`config.mk`:
```
export PLATFORM = ihp-sg13g2
export DESIGN_NAME = puf_race_reader
export DESIGN_NICKNAME = d
export VERILOG_FILES = /design/src/rtl/puf_race_reader.sv
export SDC_FILE = /design/constraint.sdc
export NUM_CORES = 1
export LEC_CHECK = 0
export ABC_AREA = 1
export BUFFER_PORTS_ARGS = -buffer_cell sg13g2_buf_2
export CAP_MARGIN = 20
export CELL_PAD_IN_SITES_DETAIL_PLACEMENT = 0
export CELL_PAD_IN_SITES_GLOBAL_PLACEMENT = 1
export CORE_MARGIN = 35
export CORE_UTILIZATION = 48
export CTS_BUF_LIST = sg13g2_buf_8
export DETAILED_ROUTE_END_ITERATION = 6
export GPL_ROUTABILITY_DRIVEN = 0
export PLACE_DENSITY_LB_ADDON = 0.1
export SYNTH_ARGS = -nofsm -noshare
export SYNTH_HDL_FRONTEND = slang
export SYNTH_SLANG_ARGS = --single-unit
```
`constraint.sdc`:
```
create_clock -name iclk -period 2.4 [get_ports iclk]
set_input_delay 0.6 -clock iclk [delete_from_list [all_inputs] [get_ports iclk]]
set_output_delay 0.6 -clock iclk [all_outputs]
set_load 0.01 [all_outputs]
```
`src/rtl/puf_race_reader.sv`:
```
// puf_race_reader: launches C_REPEAT pulses into an arbiter-PUF delay line for
// each accepted challenge, judges each race with a clocked arbiter and returns a
// majority-vote response bit with its vote count over a valid/ready handshake.
// Optional build macro PUF_TIE_COUNT_EN adds otie_count (same-cycle ties).
module puf_race_reader #(
  parameter int C_LENGTH  = 3,
  parameter int C_REPEAT  = 7,
  parameter int C_TIMEOUT = 15,
  parameter int C_RELAX   = 2
) (
  input  logic                            iclk,
  input  logic                            irst_n,
  input  logic                            ichallenge_valid,
  input  logic [2*C_LENGTH-1:0]           ichallenge,
  output logic                            ochallenge_ready,
  output logic [2*C_LENGTH-1:0]           ochallenge_line,
  output logic                            opulse,
  input  logic                            irace_1,
  input  logic                            irace_2,
  output logic                            oresp_valid,
  output logic                            oresp,
  output logic [$clog2(C_REPEAT+1)-1:0]   ovotes,
  output logic                            otimeout,
  input  logic                            iresp_ready
`ifdef PUF_TIE_COUNT_EN
  ,
  output logic [$clog2(C_REPEAT+1)-1:0]   otie_count
`endif
);

  localparam int VW = $clog2(C_REPEAT + 1);
  localparam int TW = $clog2(C_TIMEOUT + 1);
  localparam int RW = $clog2(C_RELAX + 1);

  typedef enum logic [2:0] {
    S_IDLE,
    S_LAUNCH,
    S_RACE,
    S_RELAX,
    S_RESP
  } state_t;

  state_t                state_q;
  logic                  ready_q;
  logic [2*C_LENGTH-1:0] line_q;
  logic                  pulse_q;
  logic                  resp_valid_q;
  logic                  resp_q;
  logic                  timeout_q;
  logic [VW-1:0]         votes_q;
  logic [VW-1:0]         launches_q;
  logic [TW-1:0]         race_cnt_q;
  logic [RW-1:0]         relax_cnt_q;
`ifdef PUF_TIE_COUNT_EN
  logic [VW-1:0]         tie_q;
`endif

  logic race_any;
  assign race_any = irace_1 | irace_2;

  // Challenge/launch/race/relax/response sequencer with all outputs registered.
  always_ff @(posedge iclk or negedge irst_n) begin
    if (!irst_n) begin
      state_q      <= S_IDLE;
      ready_q      <= 1'b0;
      line_q       <= '0;
      pulse_q      <= 1'b0;
      resp_valid_q <= 1'b0;
      resp_q       <= 1'b0;
      timeout_q    <= 1'b0;
      votes_q      <= '0;
      launches_q   <= '0;
      race_cnt_q   <= '0;
      relax_cnt_q  <= '0;
`ifdef PUF_TIE_COUNT_EN
      tie_q        <= '0;
`endif
    end else begin
      case (state_q)
        S_IDLE: begin
          ready_q <= 1'b1;
          if (ichallenge_valid && ready_q) begin
            ready_q    <= 1'b0;
            line_q     <= ichallenge;
            votes_q    <= '0;
            launches_q <= '0;
            timeout_q  <= 1'b0;
`ifdef PUF_TIE_COUNT_EN
            tie_q      <= '0;
`endif
            pulse_q    <= 1'b1;
            state_q    <= S_LAUNCH;
          end
        end
        S_LAUNCH: begin
          race_cnt_q <= '0;
          state_q    <= S_RACE;
        end
        S_RACE: begin
          if (race_any) begin
            // A same-cycle tie is scored as a win for line 2.
            if (irace_1 && !irace_2) votes_q <= votes_q + VW'(1);
`ifdef PUF_TIE_COUNT_EN
            if (irace_1 && irace_2) tie_q <= tie_q + VW'(1);
`endif
            pulse_q     <= 1'b0;
            relax_cnt_q <= '0;
            state_q     <= S_RELAX;
          end else if (race_cnt_q == TW'(C_TIMEOUT - 1)) begin
            timeout_q   <= 1'b1;
            pulse_q     <= 1'b0;
            relax_cnt_q <= '0;
            state_q     <= S_RELAX;
          end else begin
            race_cnt_q <= race_cnt_q + TW'(1);
          end
        end
        S_RELAX: begin
          if (race_any) begin
            relax_cnt_q <= '0;
          end else if (relax_cnt_q == RW'(C_RELAX - 1)) begin
            relax_cnt_q <= '0;
            launches_q  <= launches_q + VW'(1);
            if (launches_q == VW'(C_REPEAT - 1)) begin
              resp_valid_q <= 1'b1;
              resp_q       <= (votes_q > VW'(C_REPEAT / 2));
              state_q      <= S_RESP;
            end else begin
              pulse_q <= 1'b1;
              state_q <= S_LAUNCH;
            end
          end else begin
            relax_cnt_q <= relax_cnt_q + RW'(1);
          end
        end
        S_RESP: begin
          if (iresp_ready) begin
            resp_valid_q <= 1'b0;
            resp_q       <= 1'b0;
            ready_q      <= 1'b1;
            state_q      <= S_IDLE;
          end
        end
        default: state_q <= S_IDLE;
      endcase
    end
  end

  assign ochallenge_ready = ready_q;
  assign ochallenge_line  = line_q;
  assign opulse           = pulse_q;
  assign oresp_valid      = resp_valid_q;
  assign oresp            = resp_q;
  assign ovotes           = votes_q;
  assign otimeout         = timeout_q;
`ifdef PUF_TIE_COUNT_EN
  assign otie_count       = tie_q;
`endif

endmodule

```
`ihp-sg13g2_excerpts/config.mk`:
```
# Some lines of ihp-sg13g2/config.mk
# A value set with ?= is a default, which the design's own settings replace.
export DONT_USE_CELLS += \
sg13g2_lgcp_1 \
sg13g2_sighold \
sg13g2_slgcp_1 \
sg13g2_dfrbp_2
export IO_PLACER_V ?= Metal2
export IO_PLACER_H ?= Metal3
export CORE_MARGIN ?= 17.5
export PLACE_DENSITY ?= 0.65
export MIN_ROUTING_LAYER    ?= Metal2
export MAX_ROUTING_LAYER    ?= Metal5
```
`ihp-sg13g2_excerpts/tech.lef`:
```
# Some lines of ihp-sg13g2/lef/sg13g2_tech.lef
LAYER Metal2
  TYPE ROUTING ;
  DIRECTION VERTICAL ;
  PITCH 0.48 ;
  WIDTH 0.20 ;
END Metal2
LAYER Metal3
  TYPE ROUTING ;
  DIRECTION HORIZONTAL ;
  PITCH 0.42 ;
  WIDTH 0.20 ;
END Metal3
LAYER Metal4
  TYPE ROUTING ;
  DIRECTION VERTICAL ;
  PITCH 0.48 ;
  WIDTH 0.20 ;
END Metal4
LAYER Metal5
  TYPE ROUTING ;
  DIRECTION HORIZONTAL ;
  PITCH 0.42 ;
  WIDTH 0.20 ;
END Metal5
# Some lines of ihp-sg13g2/lef/sg13g2_stdcell.lef
SITE CoreSite
  CLASS CORE ;
  SIZE 0.48 BY 3.78 ;
END CoreSite
```
`ihp-sg13g2_excerpts/setRC.tcl`:
```
# Some lines of ihp-sg13g2/setRC.tcl
# kohm/um and pF/um, for estimates until the routed wires are extracted.
set_layer_rc -layer Metal2 -resistance 2.53519E-03 -capacitance 1.69121E-04
set_layer_rc -layer Metal3 -resistance 1.54329E-03 -capacitance 1.82832E-04
set_layer_rc -layer Metal4 -resistance 6.31424E-04 -capacitance 1.66454E-04
set_layer_rc -layer Metal5 -resistance 6.84051E-04 -capacitance 8.57431E-05
set_wire_rc -signal -resistance 2.07259E-03 -capacitance 1.73072E-04
set_wire_rc -clock -resistance 2.48603E-03 -capacitance 1.44812E-04
```
`ihp-sg13g2_excerpts/cells.lib`:
```
/* Parts of the Liberty data used for synthesis and timing (excerpt, values as in the source). It
   holds, for a selection of cell families, the type with the most instances after synthesis of the
   first run. Some cells of the worst setup path after synthesis of the first run are included. Some
   of that path's arcs have their delay table, in full. Everything else is left out. */
/* ihp-sg13g2/lib/sg13g2_stdcell_typ_1p20V_25C.lib */
library (sg13g2_stdcell_typ_1p20V_25C) {
  delay_model : table_lookup;
  capacitive_load_unit (1,pf);
  leakage_power_unit : "1pW";
  time_unit : "1ns";
  voltage_unit : "1V";
  nom_temperature : 25;
  nom_voltage : 1.2;
  operating_conditions (sg13g2_stdcell_typ_1p20V_25C) {
    process : 1;
    temperature : 25;
    voltage : 1.2;
  }
  lu_table_template (TIMING_DELAY_7x7ds1) {
    variable_1 : input_net_transition;
    variable_2 : total_output_net_capacitance;
  }
  cell (sg13g2_dfrbpq_1) {
    area : 48.9888;
    cell_leakage_power : 510.516;
    pin (Q) {
      direction : "output";
      function : "IQ";
    }
    pin (CLK) {
      direction : "input";
      capacitance : 0.00276968;
    }
    pin (D) {
      direction : "input";
      capacitance : 0.00141962;
    }
    pin (RESET_B) {
      direction : "input";
      capacitance : 0.00508666;
    }
    ff (IQ,IQN) {
      clear : "RESET_B'";
      clocked_on : "CLK";
      next_state : "D";
    }
  }
  cell (sg13g2_inv_1) {
    area : 5.4432;
    cell_leakage_power : 63.0032;
    pin (Y) {
      direction : "output";
      function : "!(A)";
      timing () {
        related_pin : "A";
        timing_sense : negative_unate;
        timing_type : combinational;
        cell_rise (TIMING_DELAY_7x7ds1) {
          index_1 ("0.0186, 0.0966, 0.174, 0.3294, 0.6408, 1.263, 2.5074");
          index_2 ("0.001, 0.0234, 0.039, 0.0648, 0.108, 0.18, 0.3");
          values ( \
            "0.0205647, 0.0848969, 0.128137, 0.199515, 0.318905, 0.518173, 0.849492", \
            "0.0398334, 0.127379, 0.172342, 0.243951, 0.363448, 0.563548, 0.894211", \
            "0.0494593, 0.16103, 0.211237, 0.285953, 0.405855, 0.604919, 0.93662", \
            "0.06145, 0.213087, 0.276414, 0.363301, 0.491278, 0.693125, 1.02497", \
            "0.0755205, 0.288689, 0.374069, 0.487653, 0.64212, 0.86334, 1.20383", \
            "0.0904964, 0.386189, 0.508826, 0.663145, 0.869187, 1.1435, 1.52963", \
            "0.103076, 0.507299, 0.680755, 0.904929, 1.19043, 1.56201, 2.05537" \
          );
        }
      }
    }
    pin (A) {
      direction : "input";
      capacitance : 0.00286745;
    }
  }
  cell (sg13g2_nand2_1) {
    area : 7.2576;
    cell_leakage_power : 81.2456;
    pin (Y) {
      direction : "output";
      function : "!(A*B)";
      timing () {
        related_pin : "A";
        timing_sense : negative_unate;
        timing_type : combinational;
        cell_fall (TIMING_DELAY_7x7ds1) {
          index_1 ("0.0186, 0.0966, 0.174, 0.3294, 0.6408, 1.263, 2.5074");
          index_2 ("0.001, 0.0234, 0.039, 0.0648, 0.108, 0.18, 0.3");
          values ( \
            "0.0301493, 0.124142, 0.187883, 0.29313, 0.469409, 0.762919, 1.25192", \
            "0.0529312, 0.165599, 0.230177, 0.335584, 0.511926, 0.805905, 1.2946", \
            "0.0657727, 0.201198, 0.27019, 0.377409, 0.55381, 0.84744, 1.33675", \
            "0.083334, 0.257155, 0.338092, 0.455491, 0.636576, 0.930417, 1.41947", \
            "0.108238, 0.339725, 0.442995, 0.58445, 0.789091, 1.09727, 1.58804", \
            "0.142924, 0.458353, 0.594399, 0.778627, 1.03151, 1.38982, 1.91688", \
            "0.191579, 0.617376, 0.80621, 1.05328, 1.38733, 1.84044, 2.47157" \
          );
        }
      }
    }
    pin (A) {
      direction : "input";
      capacitance : 0.00288593;
    }
    pin (B) {
      direction : "input";
      capacitance : 0.00297812;
    }
  }
  cell (sg13g2_nor2_1) {
    area : 7.2576;
    cell_leakage_power : 82.9235;
    pin (Y) {
      direction : "output";
      function : "!(A+B)";
    }
    pin (A) {
      direction : "input";
      capacitance : 0.00304068;
    }
    pin (B) {
      direction : "input";
      capacitance : 0.00291906;
    }
  }
  cell (sg13g2_nor2_2) {
    area : 10.8864;
    pin (Y) {
      direction : "output";
      function : "!(A+B)";
      timing () {
        related_pin : "B";
        timing_sense : negative_unate;
        timing_type : combinational;
        cell_fall (TIMING_DELAY_7x7ds1) {
          index_1 ("0.0186, 0.0966, 0.174, 0.3294, 0.6408, 1.263, 2.5074");
          index_2 ("0.001, 0.0234, 0.039, 0.0648, 0.108, 0.18, 0.3");
          values ( \
            "0.0197571, 0.0476104, 0.0650549, 0.0937577, 0.141823, 0.221673, 0.354802", \
            "0.0386333, 0.0870498, 0.10944, 0.141944, 0.191559, 0.271936, 0.405015", \
            "0.0485818, 0.112864, 0.141504, 0.180362, 0.23623, 0.320312, 0.454285", \
            "0.060578, 0.150354, 0.188545, 0.239802, 0.308881, 0.40617, 0.549165", \
            "0.0757694, 0.202549, 0.257308, 0.327136, 0.420615, 0.5438, 0.714947", \
            "0.0931214, 0.270547, 0.349765, 0.451501, 0.580804, 0.751288, 0.973879", \
            "0.108972, 0.352664, 0.46555, 0.612956, 0.803258, 1.04346, 1.35258" \
          );
        }
      }
    }
    pin (A) {
      direction : "input";
      capacitance : 0.00580332;
    }
    pin (B) {
      direction : "input";
      capacitance : 0.00560432;
    }
  }
  cell (sg13g2_o21ai_1) {
    area : 9.072;
    cell_leakage_power : 126.64;
    pin (Y) {
      direction : "output";
      function : "!((A1+A2)*B1)";
    }
    pin (A1) {
      direction : "input";
      capacitance : 0.00337155;
    }
    pin (A2) {
      direction : "input";
      capacitance : 0.0033406;
    }
    pin (B1) {
      direction : "input";
      capacitance : 0.00320963;
    }
  }
}
```
# == After elaboration in Yosys (flattened, before gate mapping) ==
# Cells that the tools add are included.
# totals
reg_bits,26
in_bits,12
out_inout_bits,14
word_cells,103
# classes
addsub,4
order_cmp,1
eq_ne,19
muxes,46
n_bitwise,1
reduce_logical,21
# op_table
op,count
3-bit 2-to-1 mux,12
2-bit inequality test (second input constant),11
1-bit 2-to-1 mux,18
3-bit case mux with 5 select lines,1
3-bit case mux with 2 select lines,2
4-bit AND reduction,3
2-bit nonzero test,6
5-bit AND reduction,2
2-bit 2-to-1 mux,4
4-bit 2-to-1 mux,2
1-bit case mux with 2 select lines,4
4-bit case mux with 2 select lines,1
3-bit by 1-bit adder with 3-bit output (second input constant),2
3-bit by 2-bit equality test with 1-bit output (second input constant),2
3-bit equality test (second input constant),2
2-bit AND reduction,3
6-bit AND reduction,1
4-bit by 1-bit adder with 4-bit output (second input constant),1
4-bit equality test (second input constant),1
2-bit case mux with 2 select lines,1
3-bit by 1-bit equality test with 1-bit output (second input constant),1
3-bit by 2-bit greater-than comparator with 1-bit output (second input constant),1
3-bit zero test,1
3-bit inequality test (second input constant),1
other kinds (8),9

# == Logic depth before layout (Yosys ltp) ==
# Gate-level depths: netlist of the first run.
# depth
ltp_word,5
depth_mapped,8

# == Least setup slack after synthesis of the first run ==
# Ideal clock, no wire load.
# synth_path
path_type,input to register
from,input port irace_1
to,"register pulse_q, in the netlist opulse"
arrival_ns,1.144
setup_slack_ns,1.136
path_stages,8
path_buffers,0
path_cell_list,inv_1 -> nand2_1 -> nor2_1 -> nor2_2 -> nor2_2 -> nand3_1 -> nand2_1 -> nand2_1
# synth_via
elab_chain_len,3
word_cells_on_any_way,6
cone_classes,eq/ne: 2; mux: 2; bitwise: 1; reduce/logical: 1
# synth_rtl
item,line_no,source
from (decl),18,"input logic irace_1,"
1-bit bitwise OR (*),59,assign race_any = irace_1 | irace_2;
3-bit inequality test (no line) (tied with other cells),--,
6-bit AND reduction (no line) or 1-bit case mux with 3 select lines (tied branches),--,
to (signal assigned),67,pulse_q <= 1'b0;
to (signal assigned),91,pulse_q <= 1'b1;
to (signal assigned),106,pulse_q <= 1'b0;
to (decl),46,logic pulse_q;
# Every way passes the cells marked *; elsewhere a longest branch is shown, timed or not.
# A chain may end at the register's enable or synchronous reset.

# == Worst setup path in the final report of the first run ==
# Same ends and word-level chain as after synthesis.

# == The excerpt's cells in the synthesized netlist of the first run ==
# synth_cell_usage
lib_cell,count,area_um2
nand2_1,44,319.3
dfrbpq_1,26,1273.7
inv_1,19,103.4
nor2_1,13,94.3
o21ai_1,9,81.6
nor2_2,3,32.7
other types (13),45,486.3
all cells,159,2391.4

# == Slew, load and delay along the worst setup path after synthesis of the first run ==
# Ideal clock, no wire load.
# synth_path_start
path_type,input to register
port_arrival_ns,0.6000
# synth_path_arcs
lib_cell,pins,edges,input_slew_ns,load_cap_pF,arc_delay_ns
inv_1,A->Y,fall->rise,0.0000,0.0065,0.0303
nand2_1,A->Y,rise->fall,0.0306,0.0116,0.0793
nor2_1,B->Y,fall->rise,0.0776,0.0058,0.0828
nor2_2,B->Y,rise->fall,0.0758,0.0105,0.0518
nor2_2,B->Y,fall->rise,0.0436,0.0232,0.1094
nand3_1,A->Y,rise->fall,0.1142,0.0058,0.1054
nand2_1,A->Y,fall->rise,0.0864,0.0029,0.0481
nand2_1,A->Y,rise->fall,0.0364,0.0014,0.0372
# synth_path_end
arrival_ns,1.1443
required_ns,2.2802
setup_slack_ns,1.1359

==> results of run 1 <==
power by group:
group | total, mW | switching (mW) | internal (mW)
combinational | 0.472 | 0.278 | 0.194
sequential | 0.863 | 0.0669 | 0.796
clock | 0.256 | 0.0998 | 0.156
placed cells by master, fill, tap and decap left out, types with 2 or more instances in the layout:
cell type,count
nor2_1,13
buf_1,4
nor2b_1,3
nand3_1,12
nand4_1,2
o21ai_1,9
a21oi_1,8
buf_2,25
dfrbpq_1,26
nor3_1,2
inv_1,21
nor2_2,3
buf_8,5
nand2_1,44
nand2b_1,6
mux2_1,6
Yosys cell counts, drive strengths merged:
cell,instances,area (µm²)
a21oi,8,72.58
nand4,2,21.77
xnor2,1,14.52
nand2b,6,54.43
nor2,16,127.0
o21ai,9,81.65
dfrbpq,26,1274
mux2,6,108.9
nor3,3,34.47
buf,1,9.072
nand3,12,108.9
nor2b,3,27.22
nand3b,1,12.70
inv,20,114.3
nand2,45,330.2
worst max-delay path, delay by kind of cell:
| kind | cells | cell delay (ps) |
|---|---|---|
| buf+inv | 2 | 100 |
| simple gates | 7 | 620 |
area by class of cell:
| cell class | instances | area [µm²] | area share [%] |
|---|---|---|---|
| clock buffers | 5 | 117.9 | 4.262 |
| clock inverters | 2 | 10.89 | 0.3934 |
| inverters | 20 | 114.3 | 4.131 |
| multi-input cells | 112 | 994.3 | 35.93 |
| flip-flops and latches | 26 | 1274 | 46.03 |
| repair buffers | 29 | 255.8 | 9.246 |
path summary, 6_finish.rpt:
path                                                 start                             end  slack (ps)
worst min register to register  relax_cnt_q[1]$_DFFE_PN0P_      relax_cnt_q[1]$_DFFE_PN0P_         290
worst max register to register      state_q[1]$_DFFE_PN0P_       launches_q[1]$_DFFE_PN0P_        1250
min in group asynchronous                           irst_n       race_cnt_q[2]$_DFFE_PN0P_         660
max in group asynchronous                           irst_n  ochallenge_line[0]$_DFFE_PN0P_        1180
worst max-delay path                               irace_1              opulse$_DFFE_PN0P_        1100
worst min-delay path            relax_cnt_q[1]$_DFFE_PN0P_      relax_cnt_q[1]$_DFFE_PN0P_         290
kinds of logic after synthesis:
logic type / after synthesis
DFF: 26
muxes: 6
and+or+nand+nor: 88
xor gates and xnor gates: 1
AOI/OAI and AO/OA: 17
buffers and inverters: 21
per-stage QoR:
stage                     total power [mW]  cells  instance area [µm²]  util, %
after floorplan                      1.177    159                 2391        -
after global placement               1.333    187                 2638    58.58
after detailed placement             1.346    187                 2638    58.58
after CTS                            1.609    194                 2767    61.44
after global routing                 1.686    194                 2767    61.44
final                                1.591    194                 2767    61.44
routing by layer:
layer | GRT usage (%) | wire [µm] | part of all wire (%)
Metal2 | 6.140 | 2073 | 47
Metal3 | 5.966 | 2340 | 53
Metal4 | 0 | 16 | 0.36
Metal5 | 0 | 0 | 0
state kept, by name, indices dropped and copies added, names as in the netlist:
signal	flops
state_q	3
ovotes	3
launches_q	3
opulse	1
ochallenge_ready	1
ochallenge_line	6
oresp_valid	1
otimeout	1
relax_cnt_q	2
oresp	1
race_cnt_q	4
==> impl_metrics.toml, run 1 <==
[routing]
vias = 1095
first_iter_violations = 49
drt_wl_total_um = 4430
routedWlPerCell_um = 22.84
ant_nets = 0
drt_pre_antenna_iters = 4
vias_per_cell = 5.644
drc = 0

[critical_path]
critPathArrivalTime_ps = 1320
cp_common_cell = "nand2_1"
crit_path_max_fanout = 7
crit_chain = "buf_2 > inv_1 > nand2_1 > nor2_1 > nor2_2 > nor2_2 > nand3_1 > nand2_1 > nand2_1"
crit_slowest_cell = "nor2_2"
criticalPathCategory = "in2reg"
cp.required_ps = 2420
r2r_cells = 8
critPathMaxStageDelay_ps = 140
start_kind = "primary input"
end_kind = "flop"

[cts]
cts_sinks = 26
cts_tree = "built"
h-tree-depth = 2
clk_pin_slew_ps = 30
cts_resized = 0
insertion_delay_ps = 140
cts-root-buf = "buf_8"
ctsHoldBuffers = 0
cts_buffers = 5
clk_path_buf_depth = 2
cts_setup_buffers = 0

[timing]
fin_crit_sh_pct = 53.98
finalSetupTns_ps = 0
hold_viol_final = 0
fmax_ghz = 0.7718
layout_setup_ws_ps = 1104
hold_slack_ps = 288.1
slew_headroom_pct = 89.22
rsz0062_at_grt = "no"
finClkSkew_ps = 2.290
tightest_slew_ps = 270.2
finalCriticalPeriod_ps = 1296
drv_slew = 0
setup_viol = 0
drv_fanout = 0

[synthesis]
yosysWarningCount = 1
synth_xor_area_share_pct = 0.6070
synth_nets = 171
syn_area_per_cell_um2 = 15.04
synth.distinct_cells = 19
syn_inst = 159
netlist_area_mm2 = 0.002391
synth-compound-area-share_pct = 6.449
yosysSeqAreaShare_pct = 53.26
synth_comb_area_leader = "simple AND/OR/NAND/NOR gates"
synthSimpleGateAreaFrac_pct = 29.97
ys_ff_latch = 26
synthMuxAreaShare_pct = 4.552

[finish]
n_fill_cell = 228
area_growth_pct = 15.71
diodes = 0
drive_above_1_share_pct = 18.56
nets = 206

[floorplan]
die_w_um = 140.6
ios = 26
dieArea_mm2 = 0.01976
die_h_um = 140.6
num_tap_cells = 0
row_count = 17
core_area_mm2 = 0.004503
start_util_pct = 53.10

[global_route]
globalRouteTotalUtil_pct = 3.030
grt_max_degree = 9
grt_overflow_total = 0
grt_pass1_vias = 1138
grt_pass1_wl_um = 6804
antenna_found_initial = 0

[run_status]
status = "complete, no violations"

[power]
powerDensity_mw_per_mm2 = 575.0
p_leak_nw = 124.5
ir_drop_mv = 7.395

[job]
cap_violations = 0

[place]
dp_hpwl_um = 3631
io_buffer_count = 25
place_ws_ps = 952.5

[worst_hold_path]
whs_path_depth = 2
hp-class = "reg2reg"
Power figures use the tool's default switching activity.
==> run 2: changes to the inputs <==
Settings changed: CORE_UTILIZATION 48 to 44.
Clock period 2.4 ns to 1.3 ns, I/O delays scaled along.
==> impl_metrics.toml, run 2 (synthesized netlist as in run 1, its figures left out) <==
[global_route]
grt_overflow_total = 0
grt_pass1_vias = 1136
grt_max_degree = 9
antenna_found_initial = 0
globalRouteTotalUtil_pct = 3.092
grt_pass1_wl_um = 6998

[timing]
finalSetupTns_ps = 0
drv_fanout = 0
layout_setup_ws_ps = 153.6
finClkSkew_ps = 3.085
fmax_ghz = 0.8723
finalCriticalPeriod_ps = 1146
slew_headroom_pct = 90.98
drv_slew = 0
fin_crit_sh_pct = 88.19
rsz0062_at_grt = "no"
tightest_slew_ps = 226.0
setup_viol = 0
hold_viol_final = 0

[finish]
mostFrequentLayoutCell = "nand2_1"
nets = 207
diodes = 0
n_fill_cell = 300
largest_reg_flops = 6
drive_above_1_share_pct = 18.46
final_util_pct = 55.52
final_cell_mix = "nand2_1 (44), dfrbpq_1 (26), buf_2 (25)"
multiInputGateArea_um2 = 994.3
regArea_mm2 = 0.001274
area_growth_pct = 16.01

[routing]
first_iter_violations = 33
drt_pre_antenna_iters = 4
drt_wl_total_um = 4553
routedWlPerCell_um = 23.35
vias_per_cell = 5.697
ant_nets = 0
vias = 1111
drc = 0

[cts]
cts-root-buf = "buf_8"
cts_resized = 0
cts_sinks = 26
h-tree-depth = 2
cts_buffers = 5
clk_pin_slew_ps = 30
cts_tree = "built"
insertion_delay_ps = 140
clk_path_buf_depth = 2
cts_setup_buffers = 0
ctsHoldBuffers = 0

[job]
cap_violations = 0

[critical_path]
cp.required_ps = 1310
reg2reg_slack_ps = 150
critPathArrivalTime_ps = 1160
r2r-start = "state_q[1]$_DFFE_PN0P_"
criticalPathCategory = "reg2reg"
r2r_cells = 8
timing.rr.end = "launches_q[1]$_DFFE_PN0P_"
crit_path_max_fanout = 7
end_kind = "flop"
start_kind = "flop"

[worst_hold_path]
hp-class = "reg2reg"
min_from = "relax_cnt_q[1]$_DFFE_PN0P_"
whs_path_depth = 2
worstHoldEndpoint = "relax_cnt_q[1]$_DFFE_PN0P_"

[place]
place_ws_ps = 121.0
dp_hpwl_um = 3747
io_buffer_count = 25

[floorplan]
core_area_mm2 = 0.004997
die_w_um = 143.7
dieArea_mm2 = 0.02066
die_h_um = 143.7
start_util_pct = 47.86
num_tap_cells = 0
ios = 26
row_count = 18

[power]
powerDensity_mw_per_mm2 = 1068
ir_drop_mv = 6.403
p_leak_nw = 148.8

[run_status]
status = "complete, no violations"
==> run 2: changes by cell type in the layout (fill, tap and decap cells not counted) <==
cell and change:
buf_1 +1
==> run 2: per-layer routing <==
metal   wire (µm)  GRT usage, %  vias up
Metal1          -             -      603
Metal2       2358         7.111      490
Metal3       2131         5.419       18
Metal4         63             0        0
Metal5          0             0        -
==> run 2: final cells by class <==
| type | instances | area share (%) |
|---|---|---|
| timing repair buffer | 30 | 9.483 |
| multi-input combinational | 112 | 35.84 |
| sequential | 26 | 45.91 |
| clock inverter | 2 | 0.3924 |
| inverter | 20 | 4.120 |
| clock buffer | 5 | 4.251 |
==> run 2: metrics by stage <==
step           hold slack [ps]  instance area [µm²]  total power, mW  instances
2_1_floorplan            253.8                 2391            2.172        159
3_3_place_gp             265.9                 2645            2.467        188
3_5_place_dp             272.9                 2645            2.497        188
4_1_cts                  283.2                 2774            2.986        195
5_1_grt                  301.0                 2774            3.139        195
6_report                 279.0                 2774            2.963        195
==> run 2: critical path: stages (launching register included) <==
cell      delay, ps
dfrbpq_1        260
inv_4            50
nor2_1          120
nand2_1         200
nor2_2          130
nor2_2          100
nand2_2          60
nand2_1          60
o21ai_1          40
==> run 2: how the worst max path moves through the flow <==
stage | start | to | slack [ps] | cells after the start
global placement | irace_1 | opulse$_DFFE_PN0P_ | 170 | 9
floorplan | irace_1 | opulse$_DFFE_PN0P_ | 310 | 8
CTS | state_q[1]$_DFFE_PN0P_ | launches_q[1]$_DFFE_PN0P_ | 190 | 8
global route | state_q[1]$_DFFE_PN0P_ | state_q[1]$_DFFE_PN0P_ | 40 | 8
finish | state_q[1]$_DFFE_PN0P_ | launches_q[1]$_DFFE_PN0P_ | 150 | 8
detailed placement | irace_1 | opulse$_DFFE_PN0P_ | 120 | 9
==> run 2: where the power goes <==
| group | total [mW] | internal [mW] | switching [mW] |
|---|---|---|---|
| logic | 0.882 | 0.366 | 0.516 |
| registers | 1.60 | 1.47 | 0.128 |
| clock network | 0.485 | 0.289 | 0.196 |
